### config.mk
export PLATFORM = ihp-sg13g2
export DESIGN_NAME = opsum_drain_ctrl_flat
export DESIGN_NICKNAME = d
export VERILOG_FILES = /design/src/rtl/opsum_pkg.sv /design/src/rtl/opsum_drain_ctrl_if.sv /design/src/rtl/opsum_addr_gen.sv /design/src/rtl/opsum_drain_ctrl.sv /design/src/flat_wrapper.sv
export SDC_FILE = /design/constraint.sdc
export NUM_CORES = 1
export LEC_CHECK = 0
export BUFFER_PORTS_ARGS = -buffer_cell sg13g2_buf_2
export CAP_MARGIN = 20
export CORE_MARGIN = 24
export CORE_UTILIZATION = 45
export DETAILED_ROUTE_END_ITERATION = 7
export GPL_TIMING_DRIVEN = 0
export PLACE_DENSITY = 0.68
export SKIP_LAST_GASP = 1
export SLEW_MARGIN = 5
export SYNTH_ARGS = -nofsm -noshare
export SYNTH_HDL_FRONTEND = slang
export SYNTH_HIERARCHICAL = 1
export SYNTH_SLANG_ARGS = --single-unit
export TNS_END_PERCENT = 5
### constraint.sdc
create_clock -name clk -period 4.69 [get_ports clk]
set_input_delay 0.469 -clock clk [delete_from_list [all_inputs] [get_ports clk]]
set_output_delay 0.469 -clock clk [all_outputs]
set_load 0.005 [all_outputs]
### src/rtl/opsum_pkg.sv
// Shared definitions for the pointwise opsum drain path.
// Contents:
//   drain_state_e  - controller states (IDLE, FILL, DRAIN, DONE)
//   ROW_NUM        - rows in the opsum buffer
//   OPSUM_DEPTH    - reducer stores per fill round (each row is 4 x 16 bit)
//   WORDS_PER_ROW  - 32-bit GLB words produced per buffer row
//   GLB_WORD_BYTES - byte stride between consecutive GLB words
//   clamp_rows()   - maps an out-of-range row count onto the full array
package opsum_pkg;

    localparam int unsigned ROW_NUM        = 32;
    localparam int unsigned OPSUM_DEPTH    = 4;
    localparam int unsigned WORDS_PER_ROW  = 2;
    localparam int unsigned GLB_WORD_BYTES = 4;

    typedef enum logic [1:0] {
        IDLE,
        FILL,
        DRAIN,
        DONE
    } drain_state_e;

    // A row count of 0 or anything above the array size means "use every row".
    function automatic logic [5:0] clamp_rows(input logic [5:0] rows);
        if (rows == 6'd0 || rows > 6'(ROW_NUM)) begin
            return 6'(ROW_NUM);
        end
        return rows;
    endfunction

endpackage

### src/rtl/opsum_drain_ctrl_if.sv
// Handshake bundle between the drain controller, the reducer and the GLB write port.
// Signals:
//   red_valid     - reducer presents an opsum vector
//   red_ready     - controller accepts the reducer vector
//   store_opsum_f - buffer store strobe (red_valid & red_ready)
//   valid_op      - buffer word valid toward the GLB
//   ready_op      - GLB accepts the word
//   word_idx      - buffer word select
//   glb_addr      - GLB byte address of the current word
// Modports: master = controller side, slave = reducer/buffer/GLB side.
interface opsum_drain_ctrl_if #(
    parameter int unsigned ADDR_W = 32
);

    logic              red_valid;
    logic              red_ready;
    logic              store_opsum_f;
    logic              valid_op;
    logic              ready_op;
    logic [5:0]        word_idx;
    logic [ADDR_W-1:0] glb_addr;

    modport master (
        input  red_valid,
        input  ready_op,
        output red_ready,
        output store_opsum_f,
        output valid_op,
        output word_idx,
        output glb_addr
    );

    modport slave (
        output red_valid,
        output ready_op,
        input  red_ready,
        input  store_opsum_f,
        input  valid_op,
        input  word_idx,
        input  glb_addr
    );

endinterface

### src/rtl/opsum_addr_gen.sv
// Word index and GLB address generator for the opsum drain.
// Ports:
//   clk, reset - clock and synchronous active-high reset
//   load       - restart: word_idx <= 0, addr_ptr <= load_addr
//   load_addr  - base byte address for a new operation
//   advance    - one word accepted by the GLB
//   wrap       - the accepted word is the last of the round; word_idx returns to 0
//   word_idx   - current buffer word select
//   addr_ptr   - current GLB byte address
module opsum_addr_gen
    import opsum_pkg::*;
#(
    parameter int unsigned ADDR_W = 32
) (
    input  logic              clk,
    input  logic              reset,
    input  logic              load,
    input  logic [ADDR_W-1:0] load_addr,
    input  logic              advance,
    input  logic              wrap,
    output logic [5:0]        word_idx,
    output logic [ADDR_W-1:0] addr_ptr
);

    logic [5:0]        word_idx_q;
    logic [ADDR_W-1:0] addr_ptr_q;

    // addr_ptr is never cleared on wrap, so successive rounds land back to back in the GLB;
    // overflow simply wraps modulo 2^ADDR_W.
    always_ff @(posedge clk) begin
        if (reset) begin
            word_idx_q <= '0;
            addr_ptr_q <= '0;
        end else if (load) begin
            word_idx_q <= '0;
            addr_ptr_q <= load_addr;
        end else if (advance) begin
            word_idx_q <= wrap ? 6'd0 : word_idx_q + 6'd1;
            addr_ptr_q <= addr_ptr_q + ADDR_W'(GLB_WORD_BYTES);
        end
    end

    assign word_idx = word_idx_q;
    assign addr_ptr = addr_ptr_q;

endmodule

### src/rtl/opsum_drain_ctrl.sv
// Pointwise opsum buffer sequencer. Accepts OPSUM_DEPTH reducer stores per round, then drains
// 2*rows 32-bit words to the GLB one per handshake, repeating for cfg_groups rounds.
// Ports:
//   clk, reset    - clock and synchronous active-high reset
//   start         - one-cycle pulse; latches config and begins (ignored unless idle)
//   cfg_rows      - active rows 1..32 (0 or >32 means 32)
//   cfg_groups    - number of fill/drain rounds (0 completes immediately)
//   cfg_base_addr - GLB byte address of the first drained word
//   bus           - reducer and GLB handshakes, word select and address (master side)
//   busy          - high whenever not idle
//   done          - one-cycle completion pulse
module opsum_drain_ctrl
    import opsum_pkg::*;
#(
    parameter int unsigned ADDR_W = 32,
    parameter int unsigned GRP_W  = 16
) (
    input  logic               clk,
    input  logic               reset,
    input  logic               start,
    input  logic [5:0]         cfg_rows,
    input  logic [GRP_W-1:0]   cfg_groups,
    input  logic [ADDR_W-1:0]  cfg_base_addr,
    opsum_drain_ctrl_if.master bus,
    output logic               busy,
    output logic               done
);

    localparam int unsigned FillW = $clog2(OPSUM_DEPTH);

    drain_state_e state_q, state_d;

    logic [5:0]       rows_q;
    logic [GRP_W-1:0] groups_q;
    logic [FillW-1:0] fill_cnt_q;
    logic [GRP_W-1:0] grp_cnt_q;

    logic              red_ready;
    logic              valid_op;
    logic              store;
    logic              handshake;
    logic              start_acc;
    logic              fill_last;
    logic              word_last;
    logic              round_end;
    logic              grp_last;
    logic [6:0]        last_word;
    logic [5:0]        word_idx;
    logic [ADDR_W-1:0] addr_ptr;

    // 2*rows needs 7 bits (64 for a full array); the last index itself fits in 6.
    assign last_word = 7'(rows_q) * 7'(WORDS_PER_ROW) - 7'd1;

    assign start_acc = (state_q == IDLE) && start;
    assign store     = bus.red_valid && red_ready;
    assign handshake = valid_op && bus.ready_op;
    assign fill_last = store && (fill_cnt_q == FillW'(OPSUM_DEPTH - 1));
    assign word_last = ({1'b0, word_idx} == last_word);
    assign round_end = handshake && word_last;
    assign grp_last  = (grp_cnt_q == groups_q - GRP_W'(1));

    // State register
    always_ff @(posedge clk) begin
        if (reset) begin
            state_q <= IDLE;
        end else begin
            state_q <= state_d;
        end
    end

    // Next-state logic
    always_comb begin
        state_d = state_q;
        unique case (state_q)
            IDLE: begin
                if (start) begin
                    state_d = (cfg_groups == '0) ? DONE : FILL;
                end
            end
            FILL: begin
                if (fill_last) begin
                    state_d = DRAIN;
                end
            end
            DRAIN: begin
                if (round_end) begin
                    state_d = grp_last ? DONE : FILL;
                end
            end
            DONE: begin
                state_d = IDLE;
            end
            default: begin
                state_d = IDLE;
            end
        endcase
    end

    // Output logic
    always_comb begin
        red_ready = 1'b0;
        valid_op  = 1'b0;
        busy      = 1'b1;
        done      = 1'b0;
        unique case (state_q)
            IDLE:    busy      = 1'b0;
            FILL:    red_ready = 1'b1;
            DRAIN:   valid_op  = 1'b1;
            DONE:    done      = 1'b1;
            default: busy      = 1'b0;
        endcase
    end

    // Latched configuration plus fill and round counters
    always_ff @(posedge clk) begin
        if (reset) begin
            rows_q     <= '0;
            groups_q   <= '0;
            fill_cnt_q <= '0;
            grp_cnt_q  <= '0;
        end else begin
            if (start_acc) begin
                rows_q     <= clamp_rows(cfg_rows);
                groups_q   <= cfg_groups;
                fill_cnt_q <= '0;
                grp_cnt_q  <= '0;
            end
            if (store) begin
                fill_cnt_q <= fill_last ? '0 : fill_cnt_q + FillW'(1);
            end
            if (round_end) begin
                grp_cnt_q <= grp_cnt_q + GRP_W'(1);
            end
        end
    end

    opsum_addr_gen #(
        .ADDR_W (ADDR_W)
    ) u_addr_gen (
        .clk       (clk),
        .reset     (reset),
        .load      (start_acc),
        .load_addr (cfg_base_addr),
        .advance   (handshake),
        .wrap      (word_last),
        .word_idx  (word_idx),
        .addr_ptr  (addr_ptr)
    );

    assign bus.red_ready     = red_ready;
    assign bus.store_opsum_f = store;
    assign bus.valid_op      = valid_op;
    assign bus.word_idx      = word_idx;
    assign bus.glb_addr      = addr_ptr;

endmodule

### src/flat_wrapper.sv
// flat-port wrapper written by rule: the top's interface ports become plain ports
module opsum_drain_ctrl_flat import opsum_pkg::*;
#(
    parameter int unsigned ADDR_W = 32,
    parameter int unsigned GRP_W  = 16
)
  (clk, reset, start, cfg_rows, cfg_groups, cfg_base_addr, busy, done, bus_red_valid, bus_ready_op, bus_red_ready, bus_store_opsum_f, bus_valid_op, bus_word_idx, bus_glb_addr);
  opsum_drain_ctrl_if #(.ADDR_W(ADDR_W)) bus_i ();
  input  logic clk;
  input  logic reset;
  input  logic start;
  input  logic [5:0] cfg_rows;
  input  logic [GRP_W-1:0] cfg_groups;
  input  logic [ADDR_W-1:0] cfg_base_addr;
  output logic busy;
  output logic done;
  input wire logic [$bits(bus_i.red_valid)-1:0] bus_red_valid;
  input wire logic [$bits(bus_i.ready_op)-1:0] bus_ready_op;
  output wire logic [$bits(bus_i.red_ready)-1:0] bus_red_ready;
  output wire logic [$bits(bus_i.store_opsum_f)-1:0] bus_store_opsum_f;
  output wire logic [$bits(bus_i.valid_op)-1:0] bus_valid_op;
  output wire logic [$bits(bus_i.word_idx)-1:0] bus_word_idx;
  output wire logic [$bits(bus_i.glb_addr)-1:0] bus_glb_addr;
  assign bus_i.red_valid = bus_red_valid;
  assign bus_i.ready_op = bus_ready_op;
  assign bus_red_ready = bus_i.red_ready;
  assign bus_store_opsum_f = bus_i.store_opsum_f;
  assign bus_valid_op = bus_i.valid_op;
  assign bus_word_idx = bus_i.word_idx;
  assign bus_glb_addr = bus_i.glb_addr;
  opsum_drain_ctrl #(.ADDR_W(ADDR_W), .GRP_W(GRP_W)) u_core (.clk(clk), .reset(reset), .start(start), .cfg_rows(cfg_rows), .cfg_groups(cfg_groups), .cfg_base_addr(cfg_base_addr), .bus(bus_i), .busy(busy), .done(done));
endmodule
==> flow_summary_export.csv, run 1 <==
group,metric,value,unit
power,p_seq_frac,0.520,
yosys,yosys.area.top_type_share,0.435,
detailed_routing,route.detailed.drc,0,
clock_network,clock_sinks,80,
cells_and_area,utilization,0.596,
setup_path,cpPeakStageDelay,0.28,ns
detailed_routing,via_count,4793,
min_path,hold_path.startpoint,"u_core/u_addr_gen/addr_ptr[1]",
grt,antenna_found_initial,0,
clock_network,cts.clk_slew.worst_paths,0.03,ns
cells_and_area,area_growth,26.8,%
yosys,synth-seq-cells,80,
floorplan,initial_core_util,0.470,
setup_path,cp.required,4.86,ns
yosys,syn_area_per_cell,15.1,um^2
detailed_routing,drtIter0Drc,281,
cells_and_area,diodes,0,
sta,fin_crit,2.22,ns
clock_network,postCtsSetupBuffers,0,
placement,place.port_buffers,101,
clock_network,root_buffer,"buf_8",
power,p_switching,0.000358,W
setup_path,crit_path_end_kind,"register",
floorplan,core,19200,um^2
grt,grt_max_degree,17,
clock_network,post_cts_resized,0,
clock_network,clockBufferDepth,2,
grt,grt_pass1_wl,32300,um
sta,rsz0062_at_grt,"false",
grt,grt_pass1_vias,4871,
detailed_routing,antenna_left,0,
grt,grt-ovfl-total,0,
detailed_routing,wl_per_cell,25.6,um
floorplan,taps,0,
min_path,hp-class,"register to register",
detailed_routing,via_per_inst,5.86,
setup_path,arrival,2.39,ns
placement,hpwl,17000,um
sta,slew_viol_final,0,
cells_and_area,nets,879,
floorplan,die_w,190,um
power,power_density,168,nW/um^2
clock_network,htree_levels,4,
clock_network,cts_hold_buffers,0,
sta,finalCritPeriodShare,0.474,
grt,grtUsageTotal,0.0790,
yosys,synthFlopType,"dfrbpq_1",
floorplan,num_rows,36,
detailed_routing,dr.pass1.iters,4,
clock_network,cts_tree,"built",
sta,max_freq,0.450,GHz
setup_path,slowest_stage,"nand4_1",
cells_and_area,drive_gt1_frac,0.178,
sta,fin_skew,0.00982,ns
yosys,syn_area,9020,um^2
setup_path,crit_type,"register to register",
run_status,violations,"max-fanout violations",
setup_path,path_cells,"nor2b_2 -> nand2_2 -> inv_1 -> buf_8 -> buf_1 -> nand4_1 -> or4_1 -> buf_4 -> buf_16 -> buf_1 -> nor3_1 -> o21ai_1 -> a21oi_1",
power,ir_drop,0.00284,V
clock_network,cts_buffers,17,
power,p_int,0.00156,W
power,power.share.clock,0.382,
setup_path,cp_max_fo,8,
cells_and_area,fillers,1063,
yosys,synth_commonest_cells,"dfrbpq_1 (80), nand2_1 (80), a21oi_1 (65)",
setup_path,timing.rr.start,"u_core/state_q[1]",
power,power.leakage,540,nW
clock_network,insertion_delay,0.30,ns
yosys,synth_area_leader_cell,"dfrbpq_1",
power,p_comb_frac,0.097,
sta,tightest_slew,0.435,ns
setup_path,critPathLaunch,"u_core/state_q[1]",
job,cap_violations,0,
yosys,yosysSeqAreaShare,0.435,
setup_path,cp-start-kind,"register",
floorplan,die_area,35900,um^2
sta,hold_viol_final,0,
sta,slew_headroom,0.826,
placement,postPlaceCellArea,10700,um^2
yosys,yosysUniqueCellTypes,37,
floorplan,die_h,190,um
yosys,synthTopCellsByArea,"dfrbpq_1 (43%), a21oi_1 (6.5%), nand2_1 (6.4%), xnor2_1 (5.6%), o21ai_1 (4.7%)",
yosys,ys_warn_count,5,
placement,finalWeightedCongestion,0.550,
setup_path,r2r_slack,2.47,ns
sta,fin_tns_setup,0,ns
detailed_routing,wl,21000,um
power,switching_share,0.186,
setup_path,crit_top_cell,"buf_1",
power,finalPower,0.00192,W
yosys,syn-instance-count,596,
sta,drv_fanout,1,
sta,finalSetupViolCount,0,
floorplan,num_io_pins,102,
run_status,status,"finished with violations",
cells_and_area,stdcell_area,11400,um^2
==> critical path, delay by kind of cell (launching register included) <==
kind	cells	cell delay, ns
AOI/OAI and AO/OA	2	0.17
buffers and inverters	6	0.75
DFF	1	0.21
and+or+nand+nor	5	0.95
==> placed cells by master, fill, tap and decap left out, types with 2 or more instances in the layout <==
cell type and count:
a21o_1 6, a21oi_1 65, a22oi_1 5, and2_1 13, and3_1 4, and4_1 4, buf_1 44, buf_16 17
buf_2 103, buf_4 3, buf_8 3, dfrbpq_1 80, inv_1 35, mux2_1 6, nand2_1 80, nand2b_1 3
nand3_1 24, nand3b_1 8, nand4_1 28, nor2_1 37, nor2b_1 13, nor3_1 13, nor3_2 10, nor4_1 14
nor4_2 5, o21ai_1 47, or2_1 3, or4_1 7, or4_2 2, tiehi 80, xnor2_1 35, xor2_1 16
==> final cells by class <==
cell class              count  area [um^2]  share of cell area
tie cells                  80          581              0.0508
flip-flops and latches     80         3920               0.343
plain buffers              26          285              0.0249
multi-input cells         453         4610               0.403
clock buffers              17          749              0.0655
repair buffers            127         1100              0.0966
inverters                  35          191              0.0167
==> cells by family after synthesis <==
group / share of synthesized area
and+or+nand+nor: 0.287
AOI/OAI and AO/OA: 0.130
DFF: 0.435
buffers and inverters: 0.0527
xor gates and xnor gates: 0.0821
muxes: 0.0121
other: 0.00161
==> metrics by stage <==
stage	setup slack (ns)	hold slack, ns	cells
detailed placement	2.39	0.310	801
global route	2.28	0.321	818
floorplan	3.10	0.279	674
CTS	2.50	0.318	818
finish	2.47	0.315	818
global placement	2.54	0.285	775
==> power groups by stage <==
| stage | registers (W) | logic [W] | clock network [W] |
|---|---|---|---|
| global placement | 0.00100 | 0.000173 | 0 |
| CTS | 0.000998 | 0.000187 | 0.000744 |
| detailed placement | 0.00101 | 0.000186 | 0 |
| floorplan | 0.00100 | 0.000107 | 0 |
| global route | 0.00100 | 0.000210 | 0.000774 |
| finish | 0.000999 | 0.000187 | 0.000734 |
==> routing by layer <==
| metal | global-route usage | wire length (um) | vias up |
|---|---|---|---|
| Metal4 | 0.00222 | 631 | 0 |
| Metal5 | 0 | 0 | - |
| Metal2 | 0.198 | 11100 | 2178 |
| Metal3 | 0.124 | 9280 | 100 |
| Metal1 | - | - | 2515 |
==> worst paths after layout <==
kind,to,cells past startpoint
setup / recovery,u_core/u_addr_gen/addr_ptr[18],13
setup reg to reg,u_core/u_addr_gen/addr_ptr[18],13
hold / removal,u_core/u_addr_gen/addr_ptr[1],2
hold reg to reg,u_core/u_addr_gen/addr_ptr[1],2
==> state kept, by name, summed over array words and instances (netlist names) <==
register / flops
u_core/fill_cnt_q: 2
u_core/groups_q: 16
u_core/grp_cnt_q: 16
u_core/rows_q: 6
u_core/state_q: 2
u_core/u_addr_gen/addr_ptr: 32
u_core/u_addr_gen/word_idx: 6
Note: power is estimated with default switching activity, not from simulation.
==> run 2: changes to the inputs <==
- clock period: 4.69 -> 2.1 ns (I/O delays scaled with it)
==> run 2 against run 1 <==
Compared with the run above:
- the run still ends with max-fanout violations unresolved
- sequential share of layout area shrank 0.076 points
- setup slack lost 2.4 ns
- first-iteration DRC count grew 23%
- largest power group unchanged
- combinational power grew 120%
- sequential power grew 120%
- utilization grew 0.13 points
==> flow_summary_export.csv, run 2 (synthesized netlist as in run 1, its figures left out) <==
group,metric,value,unit
cells_and_area,stdcell_area,11500,um^2
clock_network,cts_hold_buffers,0,
detailed_routing,wl_metal4,847,um
detailed_routing,dr.pass1.iters,4,
setup_path,cp-start-kind,"register",
cells_and_area,top_regs,"u_core/u_addr_gen/addr_ptr: 32 flops, u_core/groups_q: 16 flops, u_core/grp_cnt_q: 16 flops",
setup_path,cp.required,2.27,ns
setup_path,cpPeakStageDelay,0.21,ns
detailed_routing,metal3_length,9310,um
power,finalPower,0.00429,W
min_path,hp-class,"primary input to register",
floorplan,die_h,190,um
setup_path,path_buf_inv,7,
setup_path,arrival,2.16,ns
power,power_density,374,nW/um^2
floorplan,taps,0,
setup_path,r2r_slack,0.11,ns
floorplan,core,19200,um^2
floorplan,initial_core_util,0.470,
setup_path,r2r_cells,14,
grt,grt-ovfl-total,0,
grt,grtUsageTotal,0.0790,
cells_and_area,largest_register_ffs,32,
cells_and_area,utilization,0.597,
setup_path,critical-path-top-delay-family,"buffers and inverters",
detailed_routing,via_count,4826,
cells_and_area,diodes,0,
clock_network,insertion_delay,0.30,ns
sta,fin_skew,0.0107,ns
placement,finalWeightedCongestion,0.550,
detailed_routing,route.detailed.drc,0,
floorplan,die_area,35900,um^2
min_path,hold_path.startpoint,"cfg_groups[13]",
sta,finalCritPeriodShare,0.950,
cells_and_area,area_growth,27.1,%
cells_and_area,max_flop_register,"u_core/u_addr_gen/addr_ptr",
placement,place.port_buffers,101,
setup_path,crit_top_cell,"buf_2",
detailed_routing,drtIter0Drc,346,
grt,grt_max_degree,17,
detailed_routing,via_per_inst,5.89,
placement,postPlaceCellArea,10700,um^2
cells_and_area,final_cells,820,
setup_path,timing.rr.start,"u_core/state_q[1]",
detailed_routing,metal2_length,10900,um
grt,grt_pass1_wl,32300,um
floorplan,num_io_pins,102,
setup_path,crit_type,"register to register",
placement,hpwl,17000,um
cells_and_area,drive_gt1_frac,0.185,
grt,antenna_found_initial,0,
min_path,hold_path_end,"u_core/groups_q[13]",
setup_path,slowest_stage,"dfrbpq_1",
floorplan,die_w,190,um
sta,hold_viol_final,0,
clock_network,cts_buffers,17,
sta,tightest_slew,0.432,ns
sta,max_freq,0.501,GHz
sta,rsz0062_at_grt,"true",
setup_path,path_cells,"nor2b_2 -> nand2_2 -> inv_1 -> buf_8 -> buf_2 -> nand4_1 -> buf_2 -> or4_1 -> buf_4 -> buf_16 -> buf_2 -> nor3_1 -> o21ai_1 -> a21oi_1",
sta,drv_fanout,1,
clock_network,cts.clk_slew.worst_paths,0.03,ns
sta,slew_headroom,0.828,
run_status,violations,"max-fanout violations",
clock_network,root_buffer,"buf_8",
detailed_routing,wl_per_cell,25.6,um
clock_network,clockBufferDepth,2,
power,ir_drop,0.00635,V
clock_network,clock_sinks,80,
sta,slew_viol_final,0,
sta,finalSetupViolCount,0,
cells_and_area,layout_common_cells,"buf_2 (108), nand2_1 (80), dfrbpq_1 (80), tiehi (80), a21oi_1 (65)",
setup_path,crit_path_end_kind,"register",
placement,dp_cells,801,
detailed_routing,wl,21000,um
floorplan,num_rows,36,
min_path,hold_depth,3,
grt,grt_pass1_vias,4876,
job,cap_violations,0,
clock_network,htree_levels,4,
cells_and_area,final_common_cell,"buf_2",
clock_network,cts_tree,"built",
run_status,status,"finished with violations",
power,power.leakage,538,nW
sta,fin_crit,1.99,ns
detailed_routing,antenna_left,0,
cells_and_area,nets,881,
setup_path,cp_max_fo,8,
setup_path,r2r-end,"u_core/u_addr_gen/addr_ptr[18]",
-- run 2: cell types whose count changed in the layout (fill, tap and decap cells not counted), sizes merged --
| cell | change |
|---|---|
| buf | +2 |
-- run 2: worst reg2reg max path, stage by stage, from the launching register on --
cell and delay, ns:
dfrbpq_1 0.21, nor2b_2 0.18, nand2_2 0.09, inv_1 0.10
buf_8 0.10, buf_2 0.12, nand4_1 0.12, buf_2 0.11
or4_1 0.20, buf_4 0.11, buf_16 0.08, buf_2 0.14
nor3_1 0.12, o21ai_1 0.09, a21oi_1 0.08
-- run 2: what timing repair did --
item / CTS / global route
pin swaps: 1 / 1
setup buffers: 1 / 1
setup endpoints to repair: 8 / 25
resized for setup: 1 / 4
-- run 2: stage by stage --
stage	hold slack, ns	setup WS, ns	TNS (ns)
6_report	0.0895	0.106	0
5_1_grt	0.0621	-0.0580	-0.127
4_1_cts	0.0736	0.0464	0
3_5_place_dp	0.310	-0.0782	-0.479
3_3_place_gp	0.285	0.152	0
2_1_floorplan	0.263	0.606	0
-- run 2: report_power, final --
part,switching [W],internal (W)
sequential,0.0000612,0.00217
clock,0.000497,0.00114
combinational,0.000237,0.000181
total,0.000796,0.00349
-- run 2: cell type report --
cell class,count,area [um^2]
plain buffers,26,285
clock buffers,17,749
fillers,1063,7740
inverters,35,192
multi-input cells,453,4610
flip-flops and latches,80,3920
tie cells,80,581
repair buffers,129,1130
-- run 2: per-layer routing --
| layer | GRT usage | vias to the layer above | share of wire |
|---|---|---|---|
| Metal1 | - | 2523 | - |
| Metal2 | 0.198 | 2185 | 0.52 |
| Metal3 | 0.124 | 118 | 0.44 |
| Metal4 | 0.00222 | 0 | 0.040 |
| Metal5 | 0 | - | 0 |
-- run 2: how the worst max path moves through the flow --
stage	from	to	cells after the start
after floorplan	u_core/state_q[1]	u_core/u_addr_gen/addr_ptr[21]	11
final	u_core/state_q[1]	u_core/u_addr_gen/addr_ptr[18]	14
after CTS	u_core/state_q[0]	u_core/u_addr_gen/addr_ptr[4]	12
after global placement	u_core/state_q[0]	u_core/u_addr_gen/addr_ptr[27]	9
after detailed placement	u_core/state_q[1]	u_core/u_addr_gen/addr_ptr[19]	13
after global routing	u_core/state_q[1]	u_core/u_addr_gen/addr_ptr[18]	14
==> run 3: changes to the inputs <==
- RECOVER_POWER: not set -> 25
==> run 3 against run 2 <==
Compared with the run above:
- the flow still finishes with violations (max-fanout violations)
- combinational power down 2%
- sequential power about the same
- largest power group unchanged
- setup slack better by 0.0093 ns
- clock power about the same
- clock-buffer cell count unchanged
- utilization down 0.28 points
- design area down 0.47%
- clock skew down 0.00074 ns
==> flow_summary_export.csv, run 3 (synthesized netlist as in run 1, its figures left out) <==
group,metric,value,unit
sta,max_freq,0.504,GHz
placement,place.port_buffers,101,
grt,grt_pass1_vias,4876,
floorplan,num_rows,36,
setup_path,crit_type,"register to register",
grt,grt_max_degree,17,
detailed_routing,drtIter0Drc,303,
setup_path,crit_top_cell,"buf_2",
detailed_routing,dr.pass1.iters,5,
detailed_routing,wl_per_cell,25.6,um
sta,rsz0062_at_grt,"true",
setup_path,slowest_stage,"dfrbpq_1",
sta,worst_slack,0.115,ns
sta,fin_crit,1.98,ns
grt,antenna_found_initial,0,
setup_path,cp.required,2.27,ns
floorplan,num_io_pins,102,
cells_and_area,nets,881,
floorplan,initial_core_util,0.470,
cells_and_area,area_growth,26.5,%
detailed_routing,metal3_length,9310,um
power,power.leakage,538,nW
sta,slew_viol_final,0,
placement,postPlaceCellArea,10700,um^2
floorplan,die_h,190,um
detailed_routing,wl_metal4,613,um
setup_path,crit_path_end_kind,"register",
cells_and_area,largest_register_ffs,32,
clock_network,root_buffer,"buf_8",
setup_path,cp-start-kind,"register",
cells_and_area,top_regs,"u_core/u_addr_gen/addr_ptr: 32 flops, u_core/groups_q: 16 flops, u_core/grp_cnt_q: 16 flops",
detailed_routing,wl,21000,um
setup_path,arrival,2.15,ns
setup_path,cpPeakStageDelay,0.21,ns
floorplan,die_w,190,um
cells_and_area,fillers,1076,
grt,grt-ovfl-total,0,
clock_network,clock_sinks,80,
sta,drv_fanout,1,
power,power_density,375,nW/um^2
sta,tightest_slew,0.441,ns
detailed_routing,route.detailed.drc,0,
detailed_routing,antenna_left,0,
cells_and_area,diodes,0,
placement,pre_cts_slack,-0.0782,ns
clock_network,clockBufferDepth,2,
run_status,status,"finished with violations",
grt,grt_pass1_wl,32300,um
clock_network,cts_tree,"built",
cells_and_area,layout_common_cells,"nand2_1 (80), dfrbpq_1 (80), tiehi (80)",
clock_network,cts.clk_slew.worst_paths,0.03,ns
sta,finalCritPeriodShare,0.945,
run_status,violations,"max-fanout violations",
clock_network,insertion_delay,0.30,ns
power,ir_drop,0.00636,V
clock_network,htree_levels,4,
sta,hold_viol_final,0,
placement,finalWeightedCongestion,0.550,
placement,hpwl,17000,um
cells_and_area,drive_gt1_frac,0.149,
sta,fin_skew,0.00992,ns
detailed_routing,via_count,4827,
setup_path,cp_max_fo,8,
cells_and_area,multi_input_area,4610,um^2
clock_network,cts_buffers,17,
floorplan,die_area,35900,um^2
detailed_routing,metal2_length,11100,um
clock_network,cts_hold_buffers,0,
cells_and_area,final-seq-area,3920,um^2
sta,finalSetupViolCount,0,
min_path,hp-class,"primary input to register",
sta,slew_headroom,0.824,
floorplan,taps,0,
setup_path,path_cells,"nor2b_2 -> nand2_2 -> inv_1 -> buf_8 -> buf_2 -> nand4_1 -> buf_2 -> or4_1 -> buf_4 -> buf_16 -> buf_2 -> nor3_1 -> o21ai_1 -> a21oi_1",
grt,grtUsageTotal,0.0790,
detailed_routing,via_per_inst,5.89,
cells_and_area,max_flop_register,"u_core/u_addr_gen/addr_ptr",
floorplan,core,19200,um^2
cells_and_area,stdcell_area,11400,um^2
job,cap_violations,0,
==> run 3: path summary, 6_finish.rpt <==
check / endpoint / slack, ns / startpoint / cells after the start
hold / removal: u_core/groups_q[13] / 0.09 / cfg_groups[13] / 3
setup / recovery: u_core/u_addr_gen/addr_ptr[18] / 0.12 / u_core/state_q[1] / 14
hold reg to reg: u_core/u_addr_gen/addr_ptr[0] / 0.31 / u_core/u_addr_gen/addr_ptr[0] / 2
setup reg to reg: u_core/u_addr_gen/addr_ptr[18] / 0.12 / u_core/state_q[1] / 14
==> run 3: layer usage <==
metal	track usage	share of wire	vias up
Metal4	0.00222	0.029	2
Metal2	0.198	0.53	2190
Metal3	0.124	0.44	113
Metal1	-	-	2522
Metal5	0	0.00033	-
==> run 3: metrics by stage <==
stage	utilization	power [W]	hold WS (ns)	setup TNS, ns	instances
4_1_cts	0.596	0.00431	0.0736	0	819
5_1_grt	0.594	0.00443	0.0621	-0.127	820
2_1_floorplan	-	0.00247	0.263	0	674
3_3_place_gp	0.547	0.00263	0.285	0	775
6_report	0.594	0.00428	0.0890	0	820
3_5_place_dp	0.557	0.00266	0.310	-0.479	801
==> run 3: final cells by class <==
cell class	count	area share
timing repair buffer	129	0.0941
sequential	80	0.343
tie	80	0.0509
inverter	35	0.0169
clock buffer	17	0.0657
buffer	26	0.0250
multi-input combinational	453	0.404
==> run 3: report_power, final <==
group	internal (W)	switching, W
sequential	0.00217	0.0000609
combinational	0.000173	0.000238
clock	0.00114	0.000498
total	0.00348	0.000797
==> run 3: critical path: cells and delay by family, from the launching register on <==
family	cells	cell delay, ns
flops	1	0.21
compound gates	2	0.17
simple gates	5	0.70
buf+inv	7	0.75
==> run 3: what timing repair did <==
action / CTS / global route
pin swaps: 1 / 1
resized for setup: 1 / 4
setup buffers: 1 / 1
gates cloned: 0 / 0
setup endpoints to repair: 8 / 25
